### config.mk
export PLATFORM = asap7
export DESIGN_NAME = fetch_dec
export DESIGN_NICKNAME = d
export VERILOG_FILES = /design/src/rtl/fetch_dec_pkg.sv /design/src/rtl/fetch_dec_pc_reg.sv /design/src/rtl/fetch_dec.sv
export SDC_FILE = /design/constraint.sdc
export NUM_CORES = 1
export LEC_CHECK = 0
export BUFFER_PORTS_ARGS = -buffer_cell BUFx2_ASAP7_75t_R
export CAP_MARGIN = 10
export CORE_MARGIN = 2
export CORE_UTILIZATION = 52
export CORNER = TC
export CTS_CLUSTER_DIAMETER = 10
export DETAILED_ROUTE_END_ITERATION = 12
export PLACE_DENSITY = 0.82
export SYNTH_ARGS = -nofsm -noshare
export SYNTH_HDL_FRONTEND = slang
export SYNTH_HIERARCHICAL = 1
export SYNTH_MINIMUM_KEEP_SIZE = 0
export SYNTH_SLANG_ARGS = --single-unit
### constraint.sdc
# times in ps, capacitances in fF
create_clock -name clk -period 350 [get_ports clk]
set_input_delay 52.5 -clock clk [delete_from_list [all_inputs] [get_ports clk]]
set_output_delay 52.5 -clock clk [all_outputs]
set_load 0.5 [all_outputs]
### src/rtl/fetch_dec_pkg.sv
// Shared select encodings, the NOP bubble word and the instruction field slicer
// used by the rysyCore fetch/decode front end.
package fetch_dec_pkg;

  typedef enum logic [1:0] {
    PC_SEL_JUMP = 2'b00,
    PC_SEL_INC  = 2'b01,
    PC_SEL_HOLD = 2'b10
  } pc_sel_e;

  typedef enum logic [1:0] {
    INST_SEL_FETCH  = 2'b00,
    INST_SEL_NOP    = 2'b01,
    INST_SEL_REPLAY = 2'b10
  } inst_sel_e;

  // addi x0,x0,0
  localparam logic [31:0] NOP_WORD = 32'h0000_0013;

  typedef struct packed {
    logic [4:0] opcode;
    logic [2:0] func3;
    logic [6:0] func7;
    logic [4:0] rs1;
    logic [4:0] rs2;
    logic [4:0] rd;
  } inst_fields_t;

  // Takes inst[31:2]; the two quadrant bits carry no field.
  function automatic inst_fields_t slice_fields(input logic [31:2] w);
    inst_fields_t f;
    f.opcode = w[6:2];
    f.func3  = w[14:12];
    f.func7  = w[31:25];
    f.rs1    = w[19:15];
    f.rs2    = w[24:20];
    f.rd     = w[11:7];
    return f;
  endfunction

endpackage

### src/rtl/fetch_dec_pc_reg.sv
// Program counter, next-PC mux, misaligned-target pulse and instruction-memory
// address generation.
module pc_reg
  import fetch_dec_pkg::*;
#(
  parameter int unsigned          XLEN     = 32,
  parameter logic [XLEN-1:0]      RESET_PC = '0,
  parameter int unsigned          IMEM_AW  = 10
) (
  input  logic               clk,
  input  logic               rst,
  input  logic [1:0]         pc_sel,
  input  logic [XLEN-1:0]    target,
  output logic [XLEN-1:0]    pc,
  output logic [IMEM_AW-1:0] imem_addr,
  output logic               misalign
);

  logic [XLEN-1:0] pc_next;
  logic            unused_target_lsb;

  assign unused_target_lsb = target[0];

  always_comb begin
    pc_next = pc;
    case (pc_sel)
      PC_SEL_JUMP: pc_next = {target[XLEN-1:2], 2'b00};
      PC_SEL_INC:  pc_next = pc + XLEN'(4);
      default:     ;
    endcase
  end

  // Addressing the ROM with the next PC lines its registered data up with pc.
  assign imem_addr = pc_next[IMEM_AW+1:2];

  always_ff @(posedge clk or negedge rst) begin
    if (!rst) begin
      pc       <= RESET_PC;
      misalign <= 1'b0;
    end else begin
      pc       <= pc_next;
      misalign <= (pc_sel == PC_SEL_JUMP) && target[1];
    end
  end

endmodule

### src/rtl/fetch_dec.sv
// rysyCore front end: owns the PC, selects fetched/bubble/replayed instruction
// and splits it into decode fields; counts retired instructions.
module fetch_dec
  import fetch_dec_pkg::*;
#(
  parameter int unsigned     XLEN     = 32,
  parameter logic [XLEN-1:0] RESET_PC = 32'h0000_0000,
  parameter int unsigned     IMEM_AW  = 10,
  parameter logic [31:0]     NOP_INST = NOP_WORD,
  parameter int unsigned     CNT_W    = 32
) (
  input  logic               clk,
  input  logic               rst,
  input  logic [1:0]         pc_sel,
  input  logic [1:0]         inst_sel,
  input  logic [XLEN-1:0]    target,
  output logic [IMEM_AW-1:0] imem_addr,
  input  logic [31:0]        imem_rdata,
  output logic [31:0]        inst,
  output logic [4:0]         opcode,
  output logic [2:0]         func3,
  output logic [6:0]         func7,
  output logic [4:0]         rs1,
  output logic [4:0]         rs2,
  output logic [4:0]         rd,
  output logic [XLEN-1:0]    pc,
  output logic               illegal,
  output logic               misalign,
  output logic [CNT_W-1:0]   instret
);

  logic         boot;
  logic [31:0]  held;
  logic         bubble;
  inst_fields_t fields;

  pc_reg #(
    .XLEN     (XLEN),
    .RESET_PC (RESET_PC),
    .IMEM_AW  (IMEM_AW)
  ) u_pc_reg (
    .clk       (clk),
    .rst       (rst),
    .pc_sel    (pc_sel),
    .target    (target),
    .pc        (pc),
    .imem_addr (imem_addr),
    .misalign  (misalign)
  );

  // ROM output is not valid until one edge after reset release.
  always_comb begin
    inst = NOP_INST;
    if (!boot) begin
      case (inst_sel)
        INST_SEL_FETCH:  inst = imem_rdata;
        INST_SEL_REPLAY: inst = held;
        default:         ;
      endcase
    end
  end

  assign bubble  = boot | inst_sel[0];
  assign illegal = ~bubble & (inst[1:0] != 2'b11);

  assign fields = slice_fields(inst[31:2]);
  assign opcode = fields.opcode;
  assign func3  = fields.func3;
  assign func7  = fields.func7;
  assign rs1    = fields.rs1;
  assign rs2    = fields.rs2;
  assign rd     = fields.rd;

  always_ff @(posedge clk or negedge rst) begin
    if (!rst) begin
      boot    <= 1'b1;
      held    <= NOP_INST;
      instret <= '0;
    end else begin
      boot <= 1'b0;
      held <= inst;
      if (!bubble) instret <= instret + CNT_W'(1);
    end
  end

endmodule

Word level (Yosys, flattened, before mapping). Index checks and enable logic that the tools add are counted. W data, S select, Z words.

Logic and storage cells: 21. Register bits after elaboration: 98. Output and inout bits: 138.

Reduce and logical (&&, ||, !) cells: 4. $add $sub $neg: 2. Mux-type cells: 3. Bitwise operators: 3. Equality and inequality tests: 3.

Operator list (count): $pmux W32 S2 (2); $add A32 B1 Y32 const B (1); $add A32 B3 Y32 const B (1); $mux W32 (1); $logic_not A2 Y1 (2); $eq A2 B1 Y1 const B (1); $eq A2 B2 Y1 const B (1); $ne A2 B2 Y1 const B (1); $reduce_bool A2 Y1 (1); $and A1 B1 Y1 (1); $logic_and A1 B1 Y1 (1); $not A1 Y1 (1); $or A1 B1 Y1 (1).

Logic depth before layout (Yosys ltp). Gate-level depths: netlist of the first run.

Depth in word-level cells: 5. Mapped depth: 7. Mapped depth without buffers: 5.

Cells and area by module. Netlist of the first run, hierarchy kept.

Modules (own cells, without submodules): fetch_dec (sequential area each 24.640 µm², area an instance 46.496 µm², times used 1, cells an instance 297); pc_reg (sequential area each 11.751 µm², area an instance 31.755 µm², times used 1, cells an instance 248).

Worst setup path after synthesis of the first run. OpenSTA, ideal clock, no wires.

Kind: reg2out. From: register u_pc_reg.pc[2]. To: output port imem_addr[8]. Buffers on the path: 2. Cell stages (with the launch flop): 8. Data arrival time: 278.1 ps. Path slack: 19.4 ps. Cell sequence: DFFASRHQNx1 OR3x1 OR3x2 BUFx3 OA21x2 AO21x1 OA22x2 BUFx2.

Longest elaborated chain between the ends: 2.

Ends and longest elaborated chain: start, declared (line fetch_dec_pc_reg.sv:14) `output logic [XLEN-1:0] pc,`; start signal, assigned (line fetch_dec_pc_reg.sv:41) `pc <= pc_next;`; $add A32 B3 Y32 (line fetch_dec_pc_reg.sv:28) `PC_SEL_INC: pc_next = pc + XLEN'(4);`; $pmux W32 S2 (line fetch_dec_pc_reg.sv:26) `case (pc_sel)`; end, declared (line fetch_dec.sv:17) `output logic [IMEM_AW-1:0] imem_addr,`.

No other way between the ends.

Worst setup path in the final report of the first run.
From: register u_pc_reg.pc[3]. To: output port imem_addr[8].

Same word-level chain as after synthesis.

==> metrics.yaml, run 1 <==
run_status:
  status: "finished, violations left"
  violations: "negative setup slack"
sta:
  max-slew-margin-rel_pct: 42.4
  period_share_pct: 106
  skew_ps: 5.01
  hold_ws_ps: 4.57
  worst_slack_ps: -22.3
  slew_violations: 0
  grt_setup_unrepaired: "true"
  fmax_ghz: 2.69
  hold_viol: 0
  min_period_ps: 372
  setup_viol: 6
  tightest_slew_ps: 184
layout:
  n_antenna_cell: 0
  fin_cells: 910
  final_common_cell: "BUFx2"
  syn2layout_area_growth_pct: 27.4
  nFillCells: 718
  nNetsFinal: 887
  final_layout_size_suffix_gt1_share_pct: 44.8
  fin_util_pct: 68.7
  layout_common_cells: "BUFx2, DFFASRHQNx1, TIEHIx1"
yosys:
  synth-xor-area-share_pct: 6.00
  seq_area_frac_synth_pct: 46.5
  synthAdderAreaFrac_pct: 0
  avgSynthCellArea_um2: 0.144
  netlist_instances: 545
  synth_flop_cell: "DFFASRHQNx1"
  yosys.area.top_type_share_pct: 46.5
  synth_area_leaders: "DFFASRHQNx1, BUFx2, XNOR2x2"
  ys_warn_count: 33
  synth_area_um2: 78.3
  synth_comb_area_leader: "simple AND/OR/NAND/NOR gates"
  synth_area_leader_cell: "DFFASRHQNx1"
  yosysUniqueCellTypes: 39
  synth_simple_gate_area_share_pct: 19.4
  synth-seq-cells: 96
  async_reset_ff_share_pct: 100
  synth-compound-area-share_pct: 17.3
critical_path:
  r2r_slack_ps: 10
  worst_r2r_path_depth: 5
  r2r_start: "instret[3]$_DFFE_PN0N_"
  crit_chain: "OR3x1, OR3x2, OA21x2, AO21x1, OA22x2, BUFx3"
  reg2reg_to: "instret[17]$_DFFE_PN0N_"
  cp.required_ps: 298
  cp_top_family: "simple AND/OR/NAND/NOR gates"
  cp-start-kind: "flip-flop"
  worstSetupPathType: "flip-flop to primary output"
  crit_fanout: 4
  arrival_ps: 320
  slowest_stage: "DFFASRHQNx1"
  cpPeakStageDelay_ps: 71
  end_kind: "primary output"
  crit_buf_inv: 1
clock_network:
  cts_buffers: 9
  cts_tree: "built"
  cts.clk_slew.worst_paths_ps: 30
  clk_path_buf_depth: 2
  clk_latency_ps: 67
  numClockSinks: 96
  cts-root-buf: "BUFx4"
  h-tree-depth: 3
route:
  ant_nets: 0
  first_pass_iters: 4
  routed_wl_mm: 2.04
  avgRoutedWirePerCell_um: 2.24
  via_per_inst: 6.85
  drc: 0
  drt_iter0_drc: 228
  vias: 6230
power:
  peakVddDrop_mv: 2.18
  pwr-share-seq_pct: 43.3
  p_leak_nw: 67.6
  pwr-share-comb_pct: 32.1
  clkPwrFrac_pct: 24.6
  swShare_pct: 34.6
  power.switching_w: 0.000269
  intPower_w: 0.000508
  p_per_area_mw_per_mm2: 7790
global_routing:
  grt_overflow: 0
  grt_max_degree: 50
  grtUsageTotal_pct: 9.13
  grt_pass1_wl_mm: 3.12
  first_global_vias: 5782
floorplan:
  die_w_um: 16.3
  dieHeight_um: 16.3
  start_util_pct: 54.0
  die_area_um2: 265
  core-area_um2: 145
  ioPinCount: 208
  core.rowCount: 44
placed_design:
  dpl.cell_count: 882
  dp_hpwl_mm: 1.64
  gp_routability_congestion: 0.580
  io_buffer_count: 204
  place_ws_ps: 16.8
hold_path:
  min_from: "target[27]"
  whs_endpoint: "u_pc_reg/pc[27]$_DFFE_PN0P_"
  hold_depth: 3
  hold_class: "primary input to flip-flop"
job:
  drv_cap: 0
worst reg2reg max path: stages, from the launching register on:
cell,delay (ps)
DFFASRHQNx1,69
OR4x1,42
OR4x1,58
OR5x1,83
OR3x1,41
XNOR2x2,30
per-layer routing:
layer | vias up | global-route usage, % | wire, µm
M1 | 2251 | - | -
M2 | 3288 | 18.8 | 656
M3 | 575 | 17.4 | 948
M4 | 116 | 4.66 | 297
M5 | 0 | 4.11 | 135
M6 | 0 | 0 | 0
M7 | - | 0 | 0
Yosys cell counts (2+ instances only):
master and n:
AND2x2 11, AND3x1 4, AO21x1 23, AO221x1 2, AO222x2 2, AO22x1 2
AOI21x1 6, AOI221x1 3, AOI22x1 3, BUFx2 64, BUFx3 2, BUFx6f 2
DFFASRHQNx1 96, INVx1 71, NAND2x1 39, NOR2x1 19, NOR3x1 3, OA211x2 34
OA21x2 19, OA22x2 5, OAI21x1 9, OAI22x1 4, OR2x2 13, OR3x1 26
OR3x2 2, OR4x1 32, OR4x2 3, OR5x1 6, TIEHIx1 2, TIELOx1 2
XNOR2x1 3, XNOR2x2 26
how the worst max path moves through the flow:
stage / start / to / slack (ps) / depth (start not counted)
4_1_cts: u_pc_reg/pc[3]$_DFF_PN0_ / imem_addr[8] / -22 / 6
6_report: u_pc_reg/pc[3]$_DFF_PN0_ / imem_addr[8] / -22 / 6
3_3_place_gp: instret[3]$_DFFE_PN0N_ / instret[23]$_DFFE_PN0N_ / 19 / 5
5_1_grt: u_pc_reg/pc[3]$_DFF_PN0_ / imem_addr[8] / -32 / 6
3_5_place_dp: instret[3]$_DFFE_PN0N_ / instret[23]$_DFFE_PN0N_ / 17 / 5
2_1_floorplan: u_pc_reg/pc[2]$_DFF_PN0_ / imem_addr[8] / 19 / 7
what timing repair did:
item / 4_1_cts / 5_1_grt
gates resized for setup: 6 / 2
pin swaps: 6 / 1
endpoints found under the hold margin: 1 / 4
hold buffers: 1 / 3
setup buffers: 8 / 0
setup endpoints to repair: 6 / 32
power by group through the flow:
stage               Clock, W  Combinational (W)  Sequential (W)
global route        0.000203           0.000263        0.000339
detailed placement         0           0.000242        0.000345
global placement           0           0.000238        0.000343
CTS                 0.000193           0.000250        0.000336
finish              0.000191           0.000249        0.000336
floorplan                  0           0.000149        0.000343
through the flow:
| stage | total power, W | area (µm²) | setup TNS (ps) |
|---|---|---|---|
| final | 0.000776 | 99.7 | -100 |
| after floorplan | 0.000491 | 82.4 | 0 |
| after CTS | 0.000778 | 99.4 | -98.4 |
| after global placement | 0.000581 | 96.5 | 0 |
| after global routing | 0.000806 | 99.7 | -170 |
| after detailed placement | 0.000586 | 96.5 | 0 |
kinds of logic (layout without fill, tap and decap cells):
group                  after synthesis  count (layout)
flip-flops                          96              96
XOR/XNOR                            29              29
buffers and inverters              139             321
other                                4              99
AO/OA/AOI/OAI                      116             116
AND/OR/NAND/NOR                    161             161
layout make-up:
| type | instances | area, µm² | area share [%] |
|---|---|---|---|
| clock buffer | 11 | 1.30 | 1.30 |
| clock inverter | 5 | 0.656 | 0.658 |
| inverter | 71 | 3.11 | 3.12 |
| multi-input combinational | 306 | 33.5 | 33.6 |
| sequential | 96 | 36.4 | 36.5 |
| tap | 88 | 2.57 | 2.57 |
| tie | 99 | 4.33 | 4.35 |
| timing repair buffer | 234 | 17.8 | 17.9 |
No activity file was read; power rests on OpenSTA's default activity.
==> run 2: changes to the inputs <==
--- a/config.mk
+++ b/config.mk
@@ -8,13 +8,11 @@
 export BUFFER_PORTS_ARGS = -buffer_cell BUFx2_ASAP7_75t_R
 export CAP_MARGIN = 10
 export CORE_MARGIN = 2
-export CORE_UTILIZATION = 52
+export CORE_UTILIZATION = 45
 export CORNER = TC
 export CTS_CLUSTER_DIAMETER = 10
 export DETAILED_ROUTE_END_ITERATION = 12
-export PLACE_DENSITY = 0.82
+export PLACE_DENSITY = 0.73
 export SYNTH_ARGS = -nofsm -noshare
 export SYNTH_HDL_FRONTEND = slang
-export SYNTH_HIERARCHICAL = 1
-export SYNTH_MINIMUM_KEEP_SIZE = 0
 export SYNTH_SLANG_ARGS = --single-unit
==> run 2 against run 1 <==
The run still ends with negative setup slack unresolved. Die area increased by 11%. Fmax decreased by 2.5%. Via count decreased by 0.24%. Sequential power increased by 1%. Sequential share of layout area decreased by 0.075 points. Routed wire length decreased by 0.64%. Critical endpoint unchanged.
==> metrics.yaml, run 2 <==
yosys:
  avgSynthCellArea_um2: 0.143  # -0.21%
  yosysUniqueCellTypes: 32  # -18%
  yosys.area.top_type_share_pct: 46.8  # +0.27 points
  synth_area_um2: 77.8  # -0.58%
  seq_area_frac_synth_pct: 46.8  # +0.27 points
  netlist_instances: 543  # -0.37%
  ys_warn_count: 1  # -97%
  synth_area_leaders: "DFFASRHQNx1, BUFx2, XNOR2x2"
  synth-seq-cells: 96  # unchanged
  synth_area_leader_cell: "DFFASRHQNx1"
  async_reset_ff_share_pct: 100  # unchanged
  synthTopCellsByCount: "DFFASRHQNx1, INVx1, BUFx2"
  synth_flop_cell: "DFFASRHQNx1"
  yosysMostFrequentCell: "DFFASRHQNx1"
placed_design:
  io_buffer_count: 204  # unchanged
  place_ws_ps: 16.7  # -0.110 ps
  gp_routability_congestion: 0.575  # -0.84%
  dp_hpwl_mm: 1.64  # about the same
floorplan:
  core-area_um2: 169  # +17%
  die_area_um2: 294  # +11%
  start_util_pct: 45.9  # -8.0 points
  die_w_um: 17.1  # +5.4%
  dieHeight_um: 17.1  # +5.4%
  ioPinCount: 208  # unchanged
  core.rowCount: 48  # +9.1%
job:
  drv_cap: 0  # unchanged
sta:
  setup_tns_ps: -142  # -42.0 ps
  grt_setup_unrepaired: "true"
  min_period_ps: 382  # +9.36 ps
  hold_viol: 0  # unchanged
  period_share_pct: 109  # +2.7 points
  setup_viol: 6  # unchanged
  worst_slack_ps: -31.7  # -9.36 ps
  tightest_slew_ps: 120  # -64.0 ps
  max-slew-margin-rel_pct: 62.4  # +20 points
  skew_ps: 5.85  # +0.834 ps
  fmax_ghz: 2.62  # -2.5%
  slew_violations: 0  # unchanged
layout:
  nNetsFinal: 891  # +0.45%
  syn2layout_area_growth_pct: 28.4
  nFillCells: 906  # +26%
  n_antenna_cell: 0  # unchanged
  final_common_cell: "BUFx2"
  layout_common_cells: "BUFx2, DFFASRHQNx1, TIEHIx1"
  final_layout_size_suffix_gt1_share_pct: 45.0  # +0.27 points
clock_network:
  numClockSinks: 96  # unchanged
  cts_buffers: 9  # unchanged
  cts-root-buf: "BUFx4"
  h-tree-depth: 3  # unchanged
  cts.clk_slew.worst_paths_ps: 32  # +2 ps
  clk_latency_ps: 68  # about the same
  clk_path_buf_depth: 2  # unchanged
  cts_tree: "built"
critical_path:
  crit_fanout: 4  # unchanged
  slowest_stage: "DFFASRHQNx1"
  worstSetupPathType: "flip-flop to primary output"
  cpPeakStageDelay_ps: 66  # -5 ps
  end_kind: "primary output"
  cp.required_ps: 298  # about the same
  crit_chain: "OR5x1, OR3x1, OA21x2, AO21x1, OA21x2, BUFx3"
  crit_top_cell: "OA21x2"
  cp_top_family: "simple AND/OR/NAND/NOR gates"
  cp-start-kind: "flip-flop"
  crit_buf_inv: 1  # unchanged
  arrival_ps: 329  # +9 ps
hold_path:
  hold_class: "primary input to flip-flop"
power:
  peakVddDrop_mv: 2.49  # +14%
  p_leak_nw: 67.9  # +0.36%
  p_per_area_mw_per_mm2: 7710  # -1.0%
route:
  first_pass_iters: 4  # unchanged
  routed_wl_mm: 2.02  # -0.64%
  ant_nets: 0  # unchanged
  avgRoutedWirePerCell_um: 2.20  # -1.9%
  vias: 6215  # -0.24%
  drc: 0  # unchanged
  drt_iter0_drc: 110  # -52%
  via_per_inst: 6.74  # -1.5%
global_routing:
  grt_pass1_wl_mm: 3.12  # about the same
  grt_overflow: 0  # unchanged
  grt_max_degree: 53  # +6.0%
  grtUsageTotal_pct: 8.13  # -1.0 points
  first_global_vias: 5707  # -1.3%
run_status:
  status: "finished, violations left"
  violations: "negative setup slack"
## run 2: changes by cell type after synthesis, moves of 4 or more
| cell | previous run | this run |
|---|---|---|
| OR3x1 | 26 | 35 |
| XNOR2x2 | 26 | 30 |
| OR5x1 | 6 | 11 |
| OR4x1 | 32 | 25 |
| OA211x2 | 34 | 30 |
| AND2x2 | 11 | 15 |
| OAI21x1 | 9 | 17 |
| NOR2x1 | 19 | 12 |
## run 2: layout make-up
class                           count  area, µm²  area share (%)
Inverter                           72       3.15            3.15
Timing Repair Buffer              239       18.3            18.3
Multi-Input combinational cell    304       33.1            33.2
Clock buffer                        9      0.919           0.920
Tie cell                           99       4.33            4.34
Sequential cell                    96       36.4            36.4
Clock inverter                      7      0.889           0.891
Tap cell                           96       2.80            2.80
## run 2: power by group
group          leakage (nW)  total, W  internal [W]  switching (W)
combinational          49.7  0.000250      0.000137       0.000114
clock                  1.89  0.000180     0.0000587       0.000121
sequential             16.3  0.000340      0.000298      0.0000418
## run 2: cells by family (layout without fill, tap and decap cells)
group | Yosys count | in the layout | synth area share [%]
simple gates | 161 | 161 | 19.2
other cells | 2 | 99 | 0.112
buf+inv | 141 | 327 | 10.6
flops | 96 | 96 | 46.8
compound gates | 113 | 113 | 17.1
xor+xnor | 30 | 30 | 6.18
## run 2: per-stage QoR
| stage | power [W] | instance area, µm² | hold slack, ps | util, % | cells |
|---|---|---|---|---|---|
| after CTS | 0.000773 | 99.5 | 0.897 | 58.8 | 920 |
| after detailed placement | 0.000594 | 97.1 | 64.0 | 57.4 | 898 |
| after floorplan | 0.000497 | 82.0 | 25.8 | - | 640 |
| after global routing | 0.000801 | 99.9 | 0.00210 | 59.0 | 922 |
| after global placement | 0.000589 | 97.1 | 63.8 | 57.4 | 898 |
| final | 0.000770 | 99.9 | 3.35 | 59.0 | 922 |
## run 2: worst reg2reg max path, stage delays in order (launching register included)
cell and delay (ps):
DFFASRHQNx1 66, OR5x1 57, BUFx3 25, OR5x1 60
BUFx3 30, OR3x1 31, AO33x2 40, AOI221x1 15
## run 2: worst paths after layout
check | from | to | slack (ps) | depth (start not counted)
max | u_pc_reg.pc[2]$_DFF_PN0_ | imem_addr[8] | -32 | 6
min | target[25] | u_pc_reg.pc[25]$_DFFE_PN0P_ | 3 | 3
max reg2reg | u_pc_reg.pc[2]$_DFF_PN0_ | u_pc_reg.pc[27]$_DFFE_PN0P_ | 6 | 7
min reg2reg | u_pc_reg.pc[30]$_DFFE_PN0P_ | u_pc_reg.pc[30]$_DFFE_PN0P_ | 64 | 1
max in group asynchronous | rst | u_pc_reg.pc[12]$_DFFE_PN0P_ | 235 | 3
min in group asynchronous | rst | instret[23]$_DFFE_PN0N_ | 4 | 2
## run 2: timing repair
item | 4_1_cts | 5_1_grt
endpoints found under the hold margin | 29 | 1
hold buffers | 2 | 1
resized for setup | 6 | 5
pin swaps | 5 | 4
endpoints found under the setup margin | 6 | 62
setup buffers | 4 | 1
## run 2: per-layer routing
metal / global-route usage (%) / vias up / wire, µm
M1: - / 2260 / -
M2: 17.1 / 3330 / 697
M3: 15.5 / 526 / 944
M4: 4.44 / 99 / 273
M5: 2.93 / 0 / 108
M6: 0 / 0 / 0
M7: 0 / - / 0
==> run 3: changes to the inputs <==
--- a/config.mk
+++ b/config.mk
@@ -8,11 +8,10 @@
 export BUFFER_PORTS_ARGS = -buffer_cell BUFx2_ASAP7_75t_R
 export CAP_MARGIN = 10
 export CORE_MARGIN = 2
-export CORE_UTILIZATION = 45
+export CORE_UTILIZATION = 28
 export CORNER = TC
 export CTS_CLUSTER_DIAMETER = 10
 export DETAILED_ROUTE_END_ITERATION = 12
-export PLACE_DENSITY = 0.73
 export SYNTH_ARGS = -nofsm -noshare
 export SYNTH_HDL_FRONTEND = slang
 export SYNTH_SLANG_ARGS = --single-unit
==> run 3 against run 2 <==
Utilization shrank 22 points. Final cell count grew 4.6%. Largest cell class unchanged. Critical endpoint is now imem_addr[6]. Setup slack lost 1.1 ps. The flow still finishes with violations (negative setup slack). Power grew 2.3%. Non-clock buffer count grew 16.
==> metrics.yaml, run 3 (synthesized netlist as in run 2, its figures left out) <==
clock_network:
  clk_latency_ps: 69  # +2 ps
  cts-root-buf: "BUFx4"
  cts.clk_slew.worst_paths_ps: 31  # about the same
  cts_buffers: 9  # unchanged
  numClockSinks: 96  # unchanged
  h-tree-depth: 3  # unchanged
  cts_tree: "built"
  clk_path_buf_depth: 2  # unchanged
placed_design:
  place_ws_ps: 15.8  # -0.893 ps
  gp_routability_congestion: 0.552  # -4.1%
  dp_hpwl_mm: 1.73  # +6.0%
  dpl.cell_count: 930  # +3.6%
  io_buffer_count: 204  # unchanged
critical_path:
  worst_r2r_path_depth: 7  # unchanged
  reg2reg_to: "u_pc_reg.pc[22]$_DFFE_PN0P_"
  cp-start-kind: "flip-flop"
  r2r_start: "u_pc_reg.pc[3]$_DFF_PN0_"
  endpoint: "imem_addr[6]"
  end_kind: "primary output"
  r2r_slack_ps: 6  # about the same
  cp.required_ps: 298  # about the same
  crit_fanout: 3  # -1
  worstSetupPathType: "flip-flop to primary output"
  startpoint: "u_pc_reg.pc[3]$_DFF_PN0_"
  arrival_ps: 330  # about the same
sta:
  min_period_ps: 383  # +1.10 ps
  worst_slack_ps: -32.8  # -1.10 ps
  hold_viol: 0  # unchanged
  period_share_pct: 109  # +0.31 points
  tightest_slew_ps: 211  # +91.0 ps
  grt_setup_unrepaired: "true"
  fmax_ghz: 2.61  # -0.29%
  max-slew-margin-rel_pct: 33.9  # -28 points
  setup_viol: 6  # unchanged
  skew_ps: 6.14  # +0.299 ps
  slew_violations: 0  # unchanged
global_routing:
  grtUsageTotal_pct: 6.01  # -2.1 points
  first_global_vias: 5810  # +1.8%
  grt_pass1_wl_mm: 3.29  # +5.6%
  grt_max_degree: 52  # -1.9%
  grt_overflow: 0  # unchanged
layout:
  final_layout_size_suffix_gt1_share_pct: 46.0  # +0.93 points
  syn2layout_area_growth_pct: 31.3
  nFillCells: 1416  # +56%
  layout_common_cells: "BUFx2, DFFASRHQNx1, TIEHIx1"
  final_common_cell: "BUFx2"
  fin_cells: 964  # +4.6%
  n_antenna_cell: 0  # unchanged
  nNetsFinal: 907  # +1.8%
floorplan:
  ioPinCount: 208  # unchanged
  core-area_um2: 273  # +61%
  core.rowCount: 61  # +27%
  dieHeight_um: 20.7  # +21%
  die_area_um2: 427  # +45%
  die_w_um: 20.7  # +21%
  start_util_pct: 28.5  # -17 points
power:
  power_w: 0.000788  # +2.3%
  p_per_area_mw_per_mm2: 7710  # about the same
  p_leak_nw: 69.3  # +2.2%
  peakVddDrop_mv: 2.86  # +15%
route:
  avgRoutedWirePerCell_um: 2.26  # +3.1%
  vias: 6204  # -0.18%
  drc: 0  # unchanged
  first_pass_iters: 4  # unchanged
  ant_nets: 0  # unchanged
  drt_iter0_drc: 162  # +47%
  routed_wl_mm: 2.18  # +7.8%
  via_per_inst: 6.44  # -4.5%
hold_path:
  hold_depth: 3  # unchanged
  hold_class: "primary input to flip-flop"
job:
  drv_cap: 0  # unchanged
run_status:
  violations: "negative setup slack"
  status: "finished, violations left"
## run 3: cell types whose count changed in the layout (fill, tap and decap cells not counted)
| cell | before | now |
|---|---|---|
| BUFx3 | 38 | 49 |
| BUFx2 | 198 | 204 |
| INVx3 | 3 | 1 |
| INVx4 | 0 | 2 |
| INVx5 | 2 | 0 |
| BUFx10 | 1 | 0 |
| BUFx8 | 0 | 1 |
| CKINVDCx5p33 | 0 | 1 |
| OR3x1 | 34 | 35 |
| OR3x2 | 1 | 0 |
## run 3: stage by stage
stage / hold WS (ps) / TNS, ps / cell area [µm²] / util, %
detailed placement: 64.2 / 0 / 98.4 / 36.0
CTS: 0.451 / -168 / 102 / 37.2
finish: 3.38 / -147 / 102 / 37.4
global placement: 65.1 / 0 / 98.4 / 36.0
floorplan: 25.8 / 0 / 82.0 / -
global route: 1.19 / -211 / 102 / 37.4
## run 3: worst min path at each step
stage	from	to	slack, ps
6_report	target[14]	u_pc_reg.pc[14]$_DFFE_PN0P_	3
5_1_grt	target[14]	u_pc_reg.pc[14]$_DFFE_PN0P_	1
4_1_cts	target[13]	u_pc_reg.pc[13]$_DFFE_PN0P_	0.5
3_5_place_dp	u_pc_reg.pc[30]$_DFFE_PN0P_	u_pc_reg.pc[30]$_DFFE_PN0P_	64
3_3_place_gp	u_pc_reg.pc[30]$_DFFE_PN0P_	u_pc_reg.pc[30]$_DFFE_PN0P_	65
2_1_floorplan	rst	boot$_DFF_PN1_	26
## run 3: layer usage
layer / vias to the layer above / GRT usage (%) / routed length, µm
M2: 3411 / 13.0 / 839
M4: 92 / 3.78 / 302
M3: 409 / 10.8 / 941
M1: 2292 / - / -
M6: 0 / 0 / 0
M7: - / 0 / 0
M5: 0 / 2.15 / 99
## run 3: critical path: stages, from the launching register on
cell         delay (ps)
DFFASRHQNx1          65
OR5x1                58
BUFx3                24
OR3x1                26
AND2x2               22
AO21x1               23
OA21x2               26
BUFx3                19
## run 3: cell type report
type                            count  area, µm²  share of cell area [%]
Clock inverter                      6       1.04                    1.01
Tie cell                           99       4.33                    4.24
Clock buffer                       10       1.09                    1.07
Multi-Input combinational cell    304       33.1                    32.4
Timing Repair Buffer              255       19.4                    19.0
Inverter                           72       3.15                    3.08
Tap cell                          122       3.56                    3.48
Sequential cell                    96       36.4                    35.6
## run 3: where the power goes
part	internal, W	total (W)	switching, W
combinational	0.000142	0.000258	0.000117
sequential	0.000298	0.000337	0.0000390
clock	0.0000671	0.000192	0.000125
total	0.000507	0.000788	0.000281
## run 3: timing repair
item / CTS / global route
pin swaps: 7 / 2
hold buffers: 4 / 3
endpoints found under the hold margin: 4 / 5
gates resized for setup: 7 / 0
setup endpoints to repair: 23 / 8
setup buffers: 8 / 3
